===== config.mk =====
export PLATFORM = asap7
export DESIGN_NAME = decoder_seq_flat
export DESIGN_NICKNAME = d
export VERILOG_FILES = /design/src/rtl/decoder_seq_pkg.sv /design/src/rtl/decoder_seq_if.sv /design/src/rtl/decoder_seq_onehot_dec.sv /design/src/rtl/decoder_seq.sv /design/src/flat_wrapper.sv
export SDC_FILE = /design/constraint.sdc
export NUM_CORES = 1
export LEC_CHECK = 0
export BUFFER_PORTS_ARGS = -buffer_cell BUFx2_ASAP7_75t_R
export CORE_ASPECT_RATIO = 0.9
export CORE_MARGIN = 1
export CORE_UTILIZATION = 30
export CORNER = TC
export CTS_BUF_LIST = BUFx8_ASAP7_75t_R
export DETAILED_ROUTE_END_ITERATION = 10
export HOLD_SLACK_MARGIN = 12.0
export MAX_ROUTING_LAYER = M5
export PLACE_DENSITY = 0.53
export SLEW_MARGIN = 25
export SYNTH_ARGS = -nofsm -noshare
export SYNTH_HDL_FRONTEND = slang
export SYNTH_SLANG_ARGS = --single-unit

===== constraint.sdc =====
# times in ps, capacitances in fF
create_clock -name clk -period 230 [get_ports clk]
set_input_delay 23 -clock clk [delete_from_list [all_inputs] [get_ports clk]]
set_output_delay 23 -clock clk [all_outputs]
set_load 10 [all_outputs]

===== src/rtl/decoder_seq_pkg.sv =====
// Shared definitions for the registered one-hot decoder: mode codes,
// FSM state encoding and the counter sizing helper.
package decoder_pkg;

    localparam logic [1:0] MODE_LVL = 2'd0;
    localparam logic [1:0] MODE_PUL = 2'd1;
    localparam logic [1:0] MODE_SCN = 2'd2;
    localparam logic [1:0] MODE_OFF = 2'd3;

    typedef enum logic [1:0] {
        IDLE = 2'd0,
        LVL  = 2'd1,
        PUL  = 2'd2,
        SCN  = 2'd3
    } state_e;

    // Counter must hold the larger of the pulse length and the dwell time.
    function automatic int cnt_width(input int pulse_len, input int dwell);
        int m;
        m = (pulse_len > dwell) ? pulse_len : dwell;
        return $clog2(m) + 1;
    endfunction

endpackage


===== src/rtl/decoder_seq_if.sv =====
// Control/status bundle of the decoder. The slave side is the decoder itself.
interface decoder_seq_if #(
    parameter int SEL_W = 3
);
    localparam int OUT_W = 1 << SEL_W;

    logic             en;
    logic [1:0]       mode;
    logic [SEL_W-1:0] sel;
    logic             load;
    logic             ready;
    logic [OUT_W-1:0] out;
    logic [SEL_W-1:0] idx;
    logic             busy;

    modport master (
        output en, mode, sel, load,
        input  ready, out, idx, busy
    );

    modport slave (
        input  en, mode, sel, load,
        output ready, out, idx, busy
    );

endinterface


===== src/rtl/decoder_seq_onehot_dec.sv =====
// Combinational SEL_W-to-2^SEL_W one-hot decoder with enable.
module onehot_dec #(
    parameter int SEL_W = 3,
    parameter int OUT_W = 1 << SEL_W
) (
    input  logic             en_i,
    input  logic [SEL_W-1:0] sel_i,
    output logic [OUT_W-1:0] dec_o
);

    // Every index 0..OUT_W-1 is reachable, so no out-of-range guard is needed.
    for (genvar i = 0; i < OUT_W; i++) begin : g_bit
        assign dec_o[i] = en_i && (sel_i == SEL_W'(i));
    end

endmodule


===== src/rtl/decoder_seq.sv =====
// Registered one-hot decoder with LEVEL, PULSE (handshaked strobe) and
// SCAN (auto-rotating with dwell) modes. All outputs come from flops.
module decoder_seq
    import decoder_pkg::*;
#(
    parameter int SEL_W     = 3,
    parameter int PULSE_LEN = 3,
    parameter int DWELL     = 2
) (
    input  logic          clk,
    input  logic          rst,
    decoder_seq_if.slave  bus
);

    localparam int OUT_W = 1 << SEL_W;
    localparam int CNT_W = cnt_width(PULSE_LEN, DWELL);

    state_e           state_q, state_d;
    logic [1:0]       mode_q;
    logic [CNT_W-1:0] cnt_q, cnt_d;
    logic [OUT_W-1:0] out_q, out_d;
    logic [SEL_W-1:0] idx_q, idx_d;
    logic             busy_q, busy_d;
    logic             ready_q, ready_d;

    logic             dec_en;
    logic [SEL_W-1:0] dec_sel;
    logic [SEL_W-1:0] idx_nxt;
    logic             abort;

    // Natural SEL_W-bit overflow gives the OUT_W-1 -> 0 scan wrap.
    assign idx_nxt = idx_q + 1'b1;

    onehot_dec #(.SEL_W(SEL_W), .OUT_W(OUT_W)) u_dec (
        .en_i  (dec_en),
        .sel_i (dec_sel),
        .dec_o (out_d)
    );

    // Next-state: abort first, then per-state behaviour; decoder request is
    // steered here so the out register only ever loads a one-hot or zero word.
    always_comb begin
        state_d = state_q;
        cnt_d   = cnt_q;
        idx_d   = idx_q;
        busy_d  = busy_q;
        ready_d = ready_q;
        dec_en  = 1'b0;
        dec_sel = idx_q;
        abort   = !bus.en || (bus.mode != mode_q);

        if (abort) begin
            state_d = IDLE;
            cnt_d   = '0;
            idx_d   = '0;
            busy_d  = 1'b0;
            ready_d = 1'b1;
        end else begin
            case (state_q)
                IDLE: begin
                    idx_d   = '0;
                    busy_d  = 1'b0;
                    ready_d = 1'b1;
                    cnt_d   = '0;
                    case (bus.mode)
                        MODE_LVL: begin
                            state_d = LVL;
                            dec_en  = 1'b1;
                            dec_sel = bus.sel;
                            idx_d   = bus.sel;
                        end
                        MODE_PUL: begin
                            if (bus.load && ready_q) begin
                                state_d = PUL;
                                dec_en  = 1'b1;
                                dec_sel = bus.sel;
                                idx_d   = bus.sel;
                                busy_d  = 1'b1;
                                ready_d = 1'b0;
                                cnt_d   = CNT_W'(1);
                            end
                        end
                        MODE_SCN: begin
                            state_d = SCN;
                            dec_en  = 1'b1;
                            dec_sel = bus.sel;
                            idx_d   = bus.sel;
                            busy_d  = 1'b1;
                            cnt_d   = CNT_W'(1);
                        end
                        default: ;
                    endcase
                end
                LVL: begin
                    dec_en  = 1'b1;
                    dec_sel = bus.sel;
                    idx_d   = bus.sel;
                end
                PUL: begin
                    if (cnt_q == CNT_W'(PULSE_LEN)) begin
                        // Strobe done; ready returns next cycle, so a load
                        // seen on this edge is dropped.
                        state_d = IDLE;
                        cnt_d   = '0;
                        idx_d   = '0;
                        busy_d  = 1'b0;
                        ready_d = 1'b1;
                    end else begin
                        cnt_d   = cnt_q + 1'b1;
                        dec_en  = 1'b1;
                        dec_sel = idx_q;
                    end
                end
                SCN: begin
                    dec_en = 1'b1;
                    if (cnt_q == CNT_W'(DWELL)) begin
                        cnt_d   = CNT_W'(1);
                        idx_d   = idx_nxt;
                        dec_sel = idx_nxt;
                    end else begin
                        cnt_d   = cnt_q + 1'b1;
                        dec_sel = idx_q;
                    end
                end
                default: state_d = IDLE;
            endcase
        end
    end

    // State and output registers; mode is sampled every cycle for abort detection.
    always_ff @(posedge clk or posedge rst) begin
        if (rst) begin
            state_q <= IDLE;
            mode_q  <= MODE_LVL;
            cnt_q   <= '0;
            out_q   <= '0;
            idx_q   <= '0;
            busy_q  <= 1'b0;
            ready_q <= 1'b1;
        end else begin
            state_q <= state_d;
            mode_q  <= bus.mode;
            cnt_q   <= cnt_d;
            out_q   <= out_d;
            idx_q   <= idx_d;
            busy_q  <= busy_d;
            ready_q <= ready_d;
        end
    end

    assign bus.out   = out_q;
    assign bus.idx   = idx_q;
    assign bus.busy  = busy_q;
    assign bus.ready = ready_q;

endmodule

===== src/flat_wrapper.sv =====
// flat-port wrapper written by rule: the top's interface ports become plain ports
module decoder_seq_flat import decoder_pkg::*;
#(
    parameter int SEL_W     = 3,
    parameter int PULSE_LEN = 3,
    parameter int DWELL     = 2
)
  (clk, rst, bus_en, bus_mode, bus_sel, bus_load, bus_ready, bus_out, bus_idx, bus_busy);
  decoder_seq_if #(.SEL_W(SEL_W)) bus_i ();
  input  logic clk;
  input  logic rst;
  input wire logic [$bits(bus_i.en)-1:0] bus_en;
  input wire logic [$bits(bus_i.mode)-1:0] bus_mode;
  input wire logic [$bits(bus_i.sel)-1:0] bus_sel;
  input wire logic [$bits(bus_i.load)-1:0] bus_load;
  output wire logic [$bits(bus_i.ready)-1:0] bus_ready;
  output wire logic [$bits(bus_i.out)-1:0] bus_out;
  output wire logic [$bits(bus_i.idx)-1:0] bus_idx;
  output wire logic [$bits(bus_i.busy)-1:0] bus_busy;
  assign bus_i.en = bus_en;
  assign bus_i.mode = bus_mode;
  assign bus_i.sel = bus_sel;
  assign bus_i.load = bus_load;
  assign bus_ready = bus_i.ready;
  assign bus_out = bus_i.out;
  assign bus_idx = bus_i.idx;
  assign bus_busy = bus_i.busy;
  decoder_seq #(.SEL_W(SEL_W), .PULSE_LEN(PULSE_LEN), .DWELL(DWELL)) u_core (.clk(clk), .rst(rst), .bus(bus_i));
endmodule

# Yosys cells after proc, flatten, opt, wreduce, memory -nomap -nowiden
# Index checks and enable logic that the tools add are counted.
[totals]
reg_bits = 20
input_bits = 9
out_inout_bits = 13
word_cells = 82
[classes]
addsub = 2
n_eq_ne = 18
mux = 35
n_reduce_logical = 20
[op_table]
columns = ["op", "count"]
rows = [
  ["3-bit two-way mux", 9],
  ["3-bit case mux with 4 select lines", 2],
  ["3-bit case mux with 2 select lines", 3],
  ["3-bit by 2-bit == test with 1-bit output, second input constant", 4],
  ["3-bit == test, second input constant", 4],
  ["1-bit two-way mux", 10],
  ["1-bit logical AND", 9],
  ["3-bit case mux with 3 select lines", 1],
  ["1-bit case mux with 2 select lines", 4],
  ["3-bit by 1-bit adder with 3-bit output, second input constant", 2],
  ["2-bit == test, second input constant", 3],
  ["2-bit two-way mux", 3],
  ["2-bit case mux with 3 select lines", 1],
  ["5-bit by 4-bit inequality test with 1-bit output, second input constant", 1],
  ["2-bit by 1-bit == test with 1-bit output, second input constant", 2],
  ["2-bit logical NOT", 2],
  ["4-bit by 2-bit inequality test with 1-bit output, second input constant", 1],
  ["2-bit case mux with 2 select lines", 1],
  ["4-bit AND reduction", 1],
  ["4-bit nonzero test", 1],
  ["2-bit OR reduction", 2],
  ["3-bit by 1-bit == test with 1-bit output, second input constant", 1],
  ["3-bit logical NOT", 1],
  ["3-bit by 1-bit inequality test with 1-bit output, second input constant", 1],
  ["6 further kinds", 6],
]

# Longest topological paths before layout
# Gate-level depths: netlist of the first run.
[logic_depth]
ltp_word = 7
ltp_mapped = 7
ltp_nobuf = 5

# By module
# A second synthesis of the first run with hierarchy kept.
[hier_totals]
cells_unflattened = 131
hier_area_um2 = 17.744
[modules_own_cells]
columns = ["module", "instances", "cells_per_inst", "area_each_um2", "seq_area_each_um2"]
rows = [
  ["decoder_seq", 1, 119, 16.577, 7.582],
  ["onehot_dec", 1, 12, 1.166, 0.000],
]

# Least setup slack after synthesis of the first run
# No wires, ideal clock.
[synth_timing]
path_type = "reg-to-reg"
from = "register u_core.idx_q[0] (netlist: u_core.bus.idx[0])"
to = "register u_core.out_q[3] (netlist: u_core.bus.out[3])"
setup_time_ps = 21.8
arrival_time_ps = 261.0
required_ps = 208.2
path_slack_ps = -52.8
stages_incl_launch_ff = 6
path_buffers = 0
synth_period_minus_slack_ps = 282.8
cell_sequence = "DFFASRHQNx1 -> INVx1 -> AO21x1 -> AO32x1 -> AO22x2 -> AND4x2"
[synth_between]
elab_chain_cells = 6
elab_cells_between_ends = 8
cone_classes = "1 x add/sub; 1 x eq/ne; 5 x mux; 1 x reduce/logical"
[synth_lines]
columns = ["item", "line_no", "rtl"]
rows = [
  ["start, declared", "decoder_seq.sv:22", "logic [SEL_W-1:0] idx_q, idx_d;"],
  ["start signal, assigned", "decoder_seq.sv:145", "idx_q <= idx_d;"],
  ["3-bit by 1-bit adder with 3-bit output / 3-bit two-way mux (equally long branches)", "decoder_seq.sv:32, decoder_seq.sv:73", ""],
  ["3-bit two-way mux / 3-bit case mux with 2 select lines (equally long branches)", "n/a", ""],
  ["3-bit case mux with 4 select lines", "decoder_seq.sv:59", "case (state_q)"],
  ["3-bit two-way mux (*)", "decoder_seq.sv:52", "if (abort) begin"],
  ["3-bit by 2-bit == test with 1-bit output (*)", "decoder_seq_onehot_dec.sv:13", "assign dec_o[i] = en_i && (sel_i == SEL_W'(i));"],
  ["1-bit logical AND (*)", "decoder_seq_onehot_dec.sv:13", ""],
  ["net u_core.out_d[3]", "decoder_seq.sv:21", "logic [OUT_W-1:0] out_q, out_d;"],
  ["end signal, assigned", "decoder_seq.sv:144", "out_q <= out_d;"],
  ["end, declared", "decoder_seq.sv:21", ""],
]
# Mark *: on every way through the listed nets, which the timed path passes. The rest lies on a longest branch.
# A chain may end at the register's enable or synchronous reset.

# Final worst setup path of the first run
[layout_timing]
from = "register u_core.state_q[0]"
to = "register u_core.out_q[0] (netlist: u_core.bus.out[0])"
[layout_between]
elab_chain_cells = 5
elab_cells_between_ends = 11
cone_classes = "3 x eq/ne; 4 x mux; 4 x reduce/logical"
[layout_lines]
columns = ["item", "line_no", "rtl"]
rows = [
  ["start, declared", "decoder_seq.sv:18", "state_e state_q, state_d;"],
  ["start signal, assigned", "decoder_seq.sv:141", "state_q <= state_d;"],
  ["2-bit == test, or another cell as far along", "decoder_seq.sv:59", ""],
  ["3-bit case mux with 4 select lines / 2-bit OR reduction (equally long branches)", "n/a", ""],
  ["3-bit two-way mux / 1-bit case mux with 3 select lines (equally long branches)", "decoder_seq.sv:52, decoder_seq.sv:59", ""],
  ["3-bit logical NOT / 1-bit two-way mux (equally long branches)", "decoder_seq_onehot_dec.sv:13, decoder_seq.sv:52", ""],
  ["1-bit logical AND (*)", "decoder_seq_onehot_dec.sv:13", ""],
  ["net u_core.out_d[0]", "decoder_seq.sv:21", ""],
]
# Marked as above.

==> results of run 1 <==
## cells by family (layout without fill, tap and decap cells)
group | after synthesis | after routing | synth area share [%]
flops | 20 | 20 | 40.12
xor+xnor | 3 | 3 | 2.623
simple gates | 44 | 44 | 23.30
compound gates | 34 | 34 | 24.00
other cells | 1 | 20 | 0.2315
buf+inv | 28 | 91 | 9.722
## layout make-up
cell class | instances | area (µm²)
timing repair buffer | 66 | 6.182
inverter | 21 | 1.035
sequential | 20 | 7.582
clock buffer | 4 | 0.6998
tie | 20 | 0.8748
fill | 327 | 32.75
tap | 54 | 1.575
multi-input combinational | 81 | 9.929
## state kept, by name, summed over array words and instances, names as in the netlist
signal / cells
u_core.state_q: 2
u_core.bus.out: 8
u_core.mode_q: 2
u_core.bus.idx: 3
u_core.bus.busy: 1
u_core.cnt_q: 3
u_core.bus.ready: 1
## through the flow
| stage | instance area [µm²] | hold slack, ps |
|---|---|---|
| final | 27.88 | 16.16 |
| after global routing | 27.88 | 20.04 |
| after CTS | 27.02 | 18.24 |
| after detailed placement | 24.92 | 35.46 |
| after global placement | 24.92 | 35.33 |
| after floorplan | 19.79 | 12.62 |
## worst max-delay path: stages (launching register included)
cell and delay (ps):
DFFASRHQNx1 61, BUFx6f 26, NAND3x1 17, AO31x2 35, AO32x1 33, AO22x2 28, AND4x2 36
## cell usage in the layout (no fill, tap or decap), types with 2 or more instances in the layout
master and instances:
BUFx3 33, BUFx2 24, DFFASRHQNx1 20, TIEHIx1 20, INVx1 16, AND2x2 8, OA21x2 7, BUFx6f 7
NOR2x1 6, AO21x1 5, AO32x1 5, NAND2x1 4, AND3x1 4, AND3x2 4, BUFx8 4, INVx3 3
AO31x2 3, AND4x1 3, AND4x2 3, XOR2x2 2, NOR2x2 2, INVx2 2, OR3x1 2, OAI21x1 2
OA211x2 2, NAND3x2 2, AO22x2 2, AOI22x1 2, BUFx12f 2
## how the worst max path moves through the flow
stage                                  start  slack [ps]  cells past startpoint                     endpoint
2_1_floorplan  u_core.state_q[0]$_DFFE_PP0P_         -27                      5  u_core.bus.out[3]$_DFF_PP0_
3_3_place_gp   u_core.state_q[1]$_DFFE_PP0P_         -22                      6  u_core.bus.out[1]$_DFF_PP0_
3_5_place_dp   u_core.state_q[0]$_DFFE_PP0P_         -28                      6  u_core.bus.out[1]$_DFF_PP0_
4_1_cts          u_core.cnt_q[0]$_DFFE_PP0P_         -25                      5  u_core.bus.out[3]$_DFF_PP0_
5_1_grt        u_core.state_q[0]$_DFFE_PP0P_         -32                      7  u_core.bus.out[0]$_DFF_PP0_
6_report       u_core.state_q[0]$_DFFE_PP0P_         -26                      6  u_core.bus.out[0]$_DFF_PP0_
## metal layers
metal,vias up,part of all wire (%),track usage [%]
M1,590,-,-
M2,810,40,10.79
M3,44,52,11.07
M4,12,4.6,1.617
M5,0,2.3,1.053
M6,0,0,-
M7,-,0,-
## what timing repair did
action,in CTS,in global routing
pin swaps,6,13
resized for setup,8,8
setup buffers,6,4
setup endpoints to repair,12,13
hold buffers,4,0
hold endpoints to repair,10,0
gates cloned,1,0
## power groups by stage
stage                     Combinational, mW  Sequential [mW]  Clock [mW]
after floorplan                      0.0426           0.0684           0
after global placement               0.0568           0.0678           0
after detailed placement             0.0571           0.0679           0
after CTS                            0.0649           0.0664      0.0937
after global routing                 0.0721           0.0664      0.0969
final                                0.0689           0.0663      0.0930
==> flow_metrics.env, run 1 <==
export IMPL_rr_worst_depth=6
export IMPL_synthTopCellsByCount="20 x DFFASRHQNx1, 19 x INVx1, 8 x AND2x2"
export IMPL_dp_hpwl_um=303.4
export IMPL_critPathLaunchType="flop"
export IMPL_start_util_pct=31.17
export IMPL_fin_cells=266
export IMPL_crit_required_ps=257
export IMPL_final_core_util_pct=45.98
export IMPL_netlist_area_um2=18.90
export IMPL_clk_path_buf_depth=2
export IMPL_numPlacedInstances=247
export IMPL_m3_length_um=205
export IMPL_clock_sinks=20
export IMPL_routedWlPerCell_um=1.477
export IMPL_finalCriticalPeriod_ps=256.1
export IMPL_track_usage_pct=6.625
export IMPL_run_status="complete, but fails checks"
export IMPL_r2r_setup_slack_ps=-26
export IMPL_cts_buffers=3
export IMPL_ys_ff_latch=20
export IMPL_syn_instance_count=130
export IMPL_route_m4_wl_um=18
export IMPL_ir_drop_mv=3.272
export IMPL_root_buffer="BUFx8"
export IMPL_drt_pass1_iter_count=3
export IMPL_fin_ws_ps=-26.12
export IMPL_fin_skew_ps=1.900
export IMPL_internal_power_uw=157.3
export IMPL_areaGrowthSynthToFinish_pct=47.53
export IMPL_detailedPlace_worstSlack_ps=-27.93
export IMPL_rsz0062_at_grt="yes"
export IMPL_grt_overflow=0
export IMPL_grt_first_pass_wirelength_um=648
export IMPL_wl_m2_um=159
export IMPL_ys_types=36
export IMPL_worst_pin_slew_ps=100.9
export IMPL_drt_vias_per_instance=5.474
export IMPL_yosys_most_used_dff="DFFASRHQNx1"
export IMPL_violations="setup timing"
export IMPL_grt_max_degree=12
export IMPL_final_max_slew_viol_count=0
export IMPL_drtIter0Drc=6
export IMPL_path_clk_slew_ps=16
export IMPL_tns_ps=-186.9
export IMPL_synth_most_common_cell="DFFASRHQNx1"
export IMPL_power_uw=228.2
export IMPL_rr_startpoint="u_core.state_q[0]$_DFFE_PP0P_"
export IMPL_drive_gt1_share_pct=56.13
export IMPL_yosys_warnings=1
export IMPL_clock_power_share_pct=40.8
export IMPL_timing_fmax_ghz=3.904
export IMPL_arrival_ps=283
export IMPL_cp_end_kind="flop"
export IMPL_holdCritPathClass="input pin to async pin"
export IMPL_async_flop_share_pct=100.0
export IMPL_comb_power_share_pct=30.2
export IMPL_max_cap_violations=0
export IMPL_syn_area_per_cell_um2=0.1454
export IMPL_power_density_nw_per_um2=8186
export IMPL_worstSkewPairLatency_ps=45
export IMPL_p_sw_share_pct=31.07
export IMPL_drtAntennaViolNets=0
export IMPL_final_nets=222
export IMPL_seq_area_frac_synth_pct=40.12
export IMPL_coreArea_um2=60.62
export IMPL_grt_pass1_vias=1372
export IMPL_port_buffers=21
export IMPL_criticalPathCategory="flop to flop"
export IMPL_cp_max_fo=7
export IMPL_std_cell_rows=27
export IMPL_cts_tree="built"
export IMPL_synth_top_area_share_pct=40.12
export IMPL_die_width_um=10.37
export IMPL_die_y_um=9.529
export IMPL_max_slew_margin_pct=68.46
export IMPL_antenna_cells=0
export IMPL_switchingPower_uw=70.89
export IMPL_drc_errors=0
export IMPL_rr_endpoint="u_core.bus.out[0]$_DFF_PP0_"
export IMPL_yosys_area_top_type="DFFASRHQNx1"
export IMPL_synth_area_top_cells="DFFASRHQNx1 40%, INVx1 4.4%, BUFx6f 3.9%, OA21x2 3.8%, AND2x2 3.7%"
export IMPL_finalSetupViolCount=11
export IMPL_fp_dieArea_um2=98.77
export IMPL_pwr_share_seq_pct=29.0
export IMPL_p_leak_nw=26.54
export IMPL_place_congestion=0.5469
export IMPL_wirelength_um=393
export IMPL_h_tree_depth=1
export IMPL_num_vias=1456
export IMPL_ios=22
export IMPL_hold_viol_final=0
export IMPL_fin_crit_sh_pct=111.4
(Power assumes the default switching activity.)
==> run 2, diff against run 1 <==
Settings changed: SYNTH_HIERARCHICAL set to 1, SYNTH_MINIMUM_KEEP_SIZE set to 0.
==> run 2 against run 1 <==
  * The flow still finishes with violations (setup timing)
  * Non-clock buffer count is the same
  * Sequential power about the same
  * Count of clock-buffer cells in the layout decreased by 1
  * Critical path depth up 1
  * Combinational power shrank 21%
  * Global-route usage increased by 0.75 points
  * Total power down 11%
  * Largest cell class unchanged
  * Highest routed layer unchanged
==> flow_metrics.env, run 2 <==
export IMPL_run_status="complete, but fails checks"
export IMPL_violations="setup timing"
export IMPL_fp_dieArea_um2=93.94
export IMPL_grt_max_degree=13
export IMPL_root_buffer="BUFx8"
export IMPL_layout_commonest_cell="BUFx3"
export IMPL_cp_max_fo=4
export IMPL_grtUsagem3_pct=11.50
export IMPL_holdCritPathClass="input pin to async pin"
export IMPL_timing_fmax_ghz=3.489
export IMPL_comb_power_share_pct=26.9
export IMPL_fin_ws_ps=-56.58
export IMPL_async_flop_share_pct=100.0
export IMPL_synthTopCellsByCount="22 x INVx1, 20 x DFFASRHQNx1, 10 x AO21x1"
export IMPL_grt_util_m2_pct=13.21
export IMPL_ir_drop_mv=2.406
export IMPL_netlist_area_um2=17.74
export IMPL_finalCriticalPeriod_ps=286.6
export IMPL_finalSetupViolCount=12
export IMPL_rr_worst_depth=7
export IMPL_synth_top_area_share_pct=42.73
export IMPL_detailedPlace_worstSlack_ps=-64.46
export IMPL_fin_skew_ps=1.923
export IMPL_grt_busiest_layer="M2"
export IMPL_track_usage_pct=7.377
export IMPL_grt_overflow=0
export IMPL_cp_end_kind="flop"
export IMPL_drtIter0Drc=40
export IMPL_m3_length_um=200
export IMPL_port_buffers=21
export IMPL_drt_vias_per_instance=5.541
export IMPL_drive_gt1_share_pct=48.60
export IMPL_cts_buffers=3
export IMPL_p_leak_nw=24.34
export IMPL_dp_hpwl_um=318.4
export IMPL_p_sw_share_pct=33.40
export IMPL_use_m4_pct=1.229
export IMPL_die_width_um=10.11
export IMPL_start_util_pct=31.41
export IMPL_final_max_slew_viol_count=0
export IMPL_route_m4_wl_um=24
export IMPL_criticalPathCategory="flop to flop"
export IMPL_hold_ws_ps=14.47
export IMPL_synth_area_top_cells="DFFASRHQNx1 43%, INVx1 5.4%, OR4x1 5.2%, AO21x1 4.9%, AND4x1 3.5%"
export IMPL_cts_tree="built"
export IMPL_clock_power_share_pct=40.4
export IMPL_fin_crit_sh_pct=124.6
export IMPL_ys_types=30
export IMPL_num_vias=1474
export IMPL_areaGrowthSynthToFinish_pct=46.92
export IMPL_worst_pin_slew_ps=98.47
export IMPL_pwr_share_seq_pct=32.7
export IMPL_clock_sinks=20
export IMPL_drt_pass1_iter_count=3
export IMPL_coreArea_um2=56.48
export IMPL_r2r_setup_slack_ps=-57
export IMPL_power_density_nw_per_um2=7758
export IMPL_final_nets=224
export IMPL_largest_reg_flops=8
export IMPL_switchingPower_uw=67.54
export IMPL_tns_ps=-474.9
export IMPL_grt_first_pass_wirelength_um=682
export IMPL_drtAntennaViolNets=0
export IMPL_internal_power_uw=134.7
export IMPL_yosys_warnings=34
export IMPL_syn_instance_count=131
export IMPL_std_cell_rows=26
export IMPL_routedWlPerCell_um=1.530
export IMPL_synth_most_common_cell="INVx1"
export IMPL_rsz0062_at_grt="yes"
export IMPL_antenna_cells=0
export IMPL_final_cell_mix="36 x BUFx3, 24 x BUFx2, 20 x DFFASRHQNx1, 20 x TIEHIx1, 18 x INVx1"
export IMPL_clk_path_buf_depth=2
export IMPL_place_congestion=0.5716
export IMPL_syn_area_per_cell_um2=0.1355
export IMPL_ios=22
export IMPL_rr_endpoint="u_core/bus.out[3]$_DFF_PP0_"
export IMPL_wl_m2_um=170
export IMPL_max_slew_margin_pct=69.23
export IMPL_worstSkewPairLatency_ps=45
export IMPL_ys_ff_latch=20
export IMPL_hold_viol_final=0
export IMPL_max_cap_violations=0
export IMPL_seq_area_frac_synth_pct=42.73
export IMPL_grt_pass1_vias=1493
export IMPL_h_tree_depth=1
export IMPL_yosys_most_used_dff="DFFASRHQNx1"
export IMPL_arrival_ps=315
export IMPL_critPathLaunchType="flop"
export IMPL_yosys_area_top_type="DFFASRHQNx1"
export IMPL_wirelength_um=407
export IMPL_die_y_um=9.295
export IMPL_fillCellCount=306
export IMPL_drc_errors=0
export IMPL_crit_required_ps=258
export IMPL_path_clk_slew_ps=16
export IMPL_rr_startpoint="u_core/cnt_q[0]$_DFFE_PP0P_"
==> run 2: cell type report <==
type	instances	area [µm²]	share of cell area, %
inverters	26	1.298	4.978
tie cells	20	0.8748	3.356
repair buffers	66	5.745	22.04
clock inverters	1	0.07290	0.2796
well taps	52	1.516	5.817
flip-flops and latches	20	7.582	29.08
multi-input cells	78	8.456	32.44
clock buffers	3	0.5249	2.013
==> run 2: how the worst max path moves through the flow <==
stage | start | endpoint | slack, ps | cells after the start
after detailed placement | u_core/cnt_q[2]$_DFFE_PP0P_ | u_core/bus.out[3]$_DFF_PP0_ | -64 | 7
after global routing | u_core/cnt_q[0]$_DFFE_PP0P_ | u_core/bus.out[3]$_DFF_PP0_ | -64 | 7
after CTS | u_core/cnt_q[0]$_DFFE_PP0P_ | u_core/bus.out[3]$_DFF_PP0_ | -58 | 7
after global placement | u_core/cnt_q[2]$_DFFE_PP0P_ | u_core/bus.out[3]$_DFF_PP0_ | -57 | 7
after floorplan | u_core/bus.idx[1]$_DFFE_PP0P_ | u_core/bus.out[6]$_DFF_PP0_ | -68 | 6
final | u_core/cnt_q[0]$_DFFE_PP0P_ | u_core/bus.out[3]$_DFF_PP0_ | -57 | 7
==> run 2: stage by stage <==
stage	cell area (µm²)	utilization [%]	power [mW]	instances
final	26.07	46.15	0.2022	266
after global routing	26.07	46.15	0.2098	266
after detailed placement	24.04	42.57	0.1182	250
after floorplan	18.65	-	0.1013	150
after global placement	24.04	42.57	0.1177	250
after CTS	26.04	46.10	0.2045	266
==> run 2: cells by family after synthesis <==
family / count (synthesis) / synth area share [%]
AO/OA/AOI/OAI: 29 / 18.16
XOR/XNOR: 2 / 1.972
buffers and inverters: 32 / 10.19
flip-flops: 20 / 42.73
other: 1 / 0.2465
AND/OR/NAND/NOR: 47 / 26.71
==> run 2: what timing repair did <==
action                                 in CTS  in global routing
pin swaps                                  14                  6
hold buffers                                3                  0
setup endpoints to repair                  11                 17
endpoints found under the hold margin      10                  0
setup buffers                               9                  1
gates resized for setup                    13                  3
gates cloned                                0                  0
==> run 2: layer usage <==
| metal | share of wire (%) | up-vias |
|---|---|---|
| M1 | - | 593 |
| M2 | 42 | 800 |
| M3 | 49 | 66 |
| M4 | 5.9 | 15 |
| M5 | 2.5 | 0 |
| M6 | 0 | 0 |
| M7 | 0 | - |
==> run 2: power by group through the flow <==
| stage | clock [mW] | sequential [mW] | combinational, mW |
|---|---|---|---|
| after CTS | 0.0841 | 0.0662 | 0.0542 |
| after detailed placement | 0 | 0.0679 | 0.0504 |
| after global routing | 0.0866 | 0.0662 | 0.0569 |
| after floorplan | 0 | 0.0677 | 0.0336 |
| final | 0.0816 | 0.0662 | 0.0544 |
| after global placement | 0 | 0.0678 | 0.0499 |
==> run 2: worst max-delay path: stages (launching register included) <==
cell and delay, ps:
DFFASRHQNx1 73, NAND2x2 14, OR4x1 43, AND2x2 23, OA211x2 30, OR3x1 36, INVx3 14, AND4x2 35
==> run 3, diff against run 2 <==
--- a/config.mk
+++ b/config.mk
@@ -7,2 +7,3 @@
 export LEC_CHECK = 0
+export ABC_CLOCK_PERIOD_IN_PS = 230
 export BUFFER_PORTS_ARGS = -buffer_cell BUFx2_ASAP7_75t_R
@@ -10,3 +11,3 @@
 export CORE_MARGIN = 1
-export CORE_UTILIZATION = 30
+export CORE_UTILIZATION = 50
 export CORNER = TC
@@ -16,3 +17,3 @@
 export MAX_ROUTING_LAYER = M5
-export PLACE_DENSITY = 0.53
+export PLACE_DENSITY = 0.78
 export SLEW_MARGIN = 25
--- a/constraint.sdc
+++ b/constraint.sdc
@@ -4,2 +4,2 @@
 set_output_delay 23 -clock clk [all_outputs]
-set_load 10 [all_outputs]
+set_load 0.5 [all_outputs]
==> run 3 against run 2 <==
  * Largest power group unchanged
  * Die area decreased by 33%
  * The flow still finishes with violations (setup timing)
  * Setup slack improved by 1.1 ps
  * Register-to-register slack is essentially flat
==> flow_metrics.env, run 3 (synthesis results as in run 2) <==
export IMPL_wirelength_um=379
export IMPL_dpl_instance_area_um2=23.82
export IMPL_drtIter0Drc=37
export IMPL_cp_max_fo=4
export IMPL_grt_pass1_vias=1481
export IMPL_finalSetupViolCount=11
export IMPL_m3_length_um=204
export IMPL_hold_viol_final=0
export IMPL_fin_skew_ps=1.643
export IMPL_place_congestion=0.5293
export IMPL_worstSkewPairLatency_ps=45
export IMPL_crit_required_ps=257
export IMPL_track_usage_pct=10.04
export IMPL_final_nets=226
export IMPL_critPathLaunchType="flop"
export IMPL_drtAntennaViolNets=0
export IMPL_ir_drop_mv=3.796
export IMPL_cts_buffers=3
export IMPL_holdCritPathClass="input pin to flop"
export IMPL_dp_hpwl_um=286.1
export IMPL_final_area_um2=26.03
export IMPL_port_buffers=21
export IMPL_final_cell_mix="37 x BUFx3, 25 x BUFx2, 21 x INVx1"
export IMPL_fillCellCount=164
export IMPL_layout_commonest_cell="BUFx3"
export IMPL_die_y_um=7.651
export IMPL_final_core_util_pct=77.61
export IMPL_drc_errors=0
export IMPL_timing_fmax_ghz=3.502
export IMPL_slowest_stage="DFFASRHQNx1"
export IMPL_die_width_um=8.279
export IMPL_grt_first_pass_wirelength_um=623
export IMPL_wl_m2_um=123
export IMPL_root_buffer="BUFx8"
export IMPL_tns_ps=-454.5
export IMPL_max_stage_delay_ps=66
export IMPL_routedWlPerCell_um=1.480
export IMPL_rsz0062_at_grt="yes"
export IMPL_h_tree_depth=1
export IMPL_violations="setup timing"
export IMPL_start_util_pct=52.91
export IMPL_cts_tree="built"
export IMPL_fin_ws_ps=-55.53
export IMPL_std_cell_rows=20
export IMPL_largest_reg_flops=8
export IMPL_power_uw=208.7
export IMPL_finalCriticalPeriod_ps=285.5
export IMPL_path_clk_slew_ps=15
export IMPL_max_cap_violations=0
export IMPL_r2r_setup_slack_ps=-56
export IMPL_worst_pin_slew_ps=76.57
export IMPL_criticalPathCategory="flop to flop"
export IMPL_final_max_slew_viol_count=0
export IMPL_run_status="complete, but fails checks"
export IMPL_max_slew_margin_pct=76.07
export IMPL_fp_dieArea_um2=63.34
export IMPL_grt_overflow=0
export IMPL_p_leak_nw=24.48
export IMPL_path_cells="BUFx3, OR4x1, AND2x2, OA211x2, OR3x1, INVx3, AND4x2"
export IMPL_arrival_ps=313
export IMPL_power_density_nw_per_um2=8021
export IMPL_detailedPlace_worstSlack_ps=-58.69
export IMPL_num_vias=1517
export IMPL_fin_crit_sh_pct=124.1
export IMPL_coreArea_um2=33.53
export IMPL_ios=22
export IMPL_clk_path_buf_depth=2
export IMPL_dr_max_layer_used="M5"
export IMPL_antenna_cells=0
export IMPL_drt_pass1_iter_count=2
export IMPL_drive_gt1_share_pct=46.76
export IMPL_cp_end_kind="flop"
export IMPL_route_m4_wl_um=42
export IMPL_clock_sinks=20
export IMPL_grt_max_degree=14
export IMPL_drt_vias_per_instance=5.926
export IMPL_areaGrowthSynthToFinish_pct=46.67
## run 3: changes by cell type in the layout (fill, tap and decap cells not counted), moves of 2 or more
cell	change
INVx3	-3
AO21x1	+2
INVx1	+3
AO21x2	-2
## run 3: timing repair
| item | CTS | global route |
|---|---|---|
| setup endpoints to repair | 12 | 12 |
| setup buffers | 8 | 4 |
| hold buffers | 4 | 0 |
| gates resized for setup | 5 | 3 |
| pin swaps | 19 | 8 |
| endpoints found under the hold margin | 9 | 0 |
## run 3: worst max-delay path: cells and delay by family, from the launching register on
kind / cells / cell delay [ps]
flip-flops: 1 / 66
AND/OR/NAND/NOR: 4 / 133
AO/OA/AOI/OAI: 1 / 30
buffers and inverters: 2 / 39
## run 3: routing by layer
metal	vias up	track usage (%)
M6	0	-
M4	12	2.114
M7	-	-
M1	599	-
M5	0	1.883
M3	91	17.13
M2	815	15.97
## run 3: power breakdown
part | total [mW] | internal [mW] | switching [mW] | leakage [nW]
registers | 0.0662 | 0.0644 | 0.00180 | 2.98
logic | 0.0511 | 0.0250 | 0.0261 | 20.5
clock network | 0.0914 | 0.0589 | 0.0326 | 0.955
## run 3: path summary, 6_finish.rpt
path,start,end,cells after the start
worst max-delay path,u_core/bus.idx[1]$_DFFE_PP0P_,u_core/bus.out[3]$_DFF_PP0_,7
worst max register to register,u_core/bus.idx[1]$_DFFE_PP0P_,u_core/bus.out[3]$_DFF_PP0_,7
worst min register to register,u_core/bus.busy$_DFFE_PP0P_,u_core/bus.busy$_DFFE_PP0P_,2
worst min-delay path,bus_mode[0],u_core/mode_q[0]$_DFF_PP0_,3
max in group asynchronous,rst,u_core/bus.idx[1]$_DFFE_PP0P_,5
min in group asynchronous,rst,u_core/state_q[1]$_DFFE_PP0P_,4
## run 3: final cells by class
| class | instances | area [µm²] | area share, % |
|---|---|---|---|
| Timing Repair Buffer | 68 | 5.934 | 22.80 |
| Inverter | 26 | 1.225 | 4.706 |
| Clock buffer | 4 | 0.6998 | 2.689 |
| Sequential cell | 20 | 7.582 | 29.13 |
| Tie cell | 20 | 0.8748 | 3.361 |
| Multi-Input combinational cell | 78 | 8.544 | 32.83 |
| Tap cell | 40 | 1.166 | 4.482 |
## run 3: metrics by stage
| stage | hold slack (ps) | instances |
|---|---|---|
| 2_1_floorplan | 12.62 | 150 |
| 3_3_place_gp | 40.98 | 239 |
| 3_5_place_dp | 41.48 | 239 |
| 4_1_cts | 19.23 | 253 |
| 5_1_grt | 19.99 | 256 |
| 6_report | 19.58 | 256 |
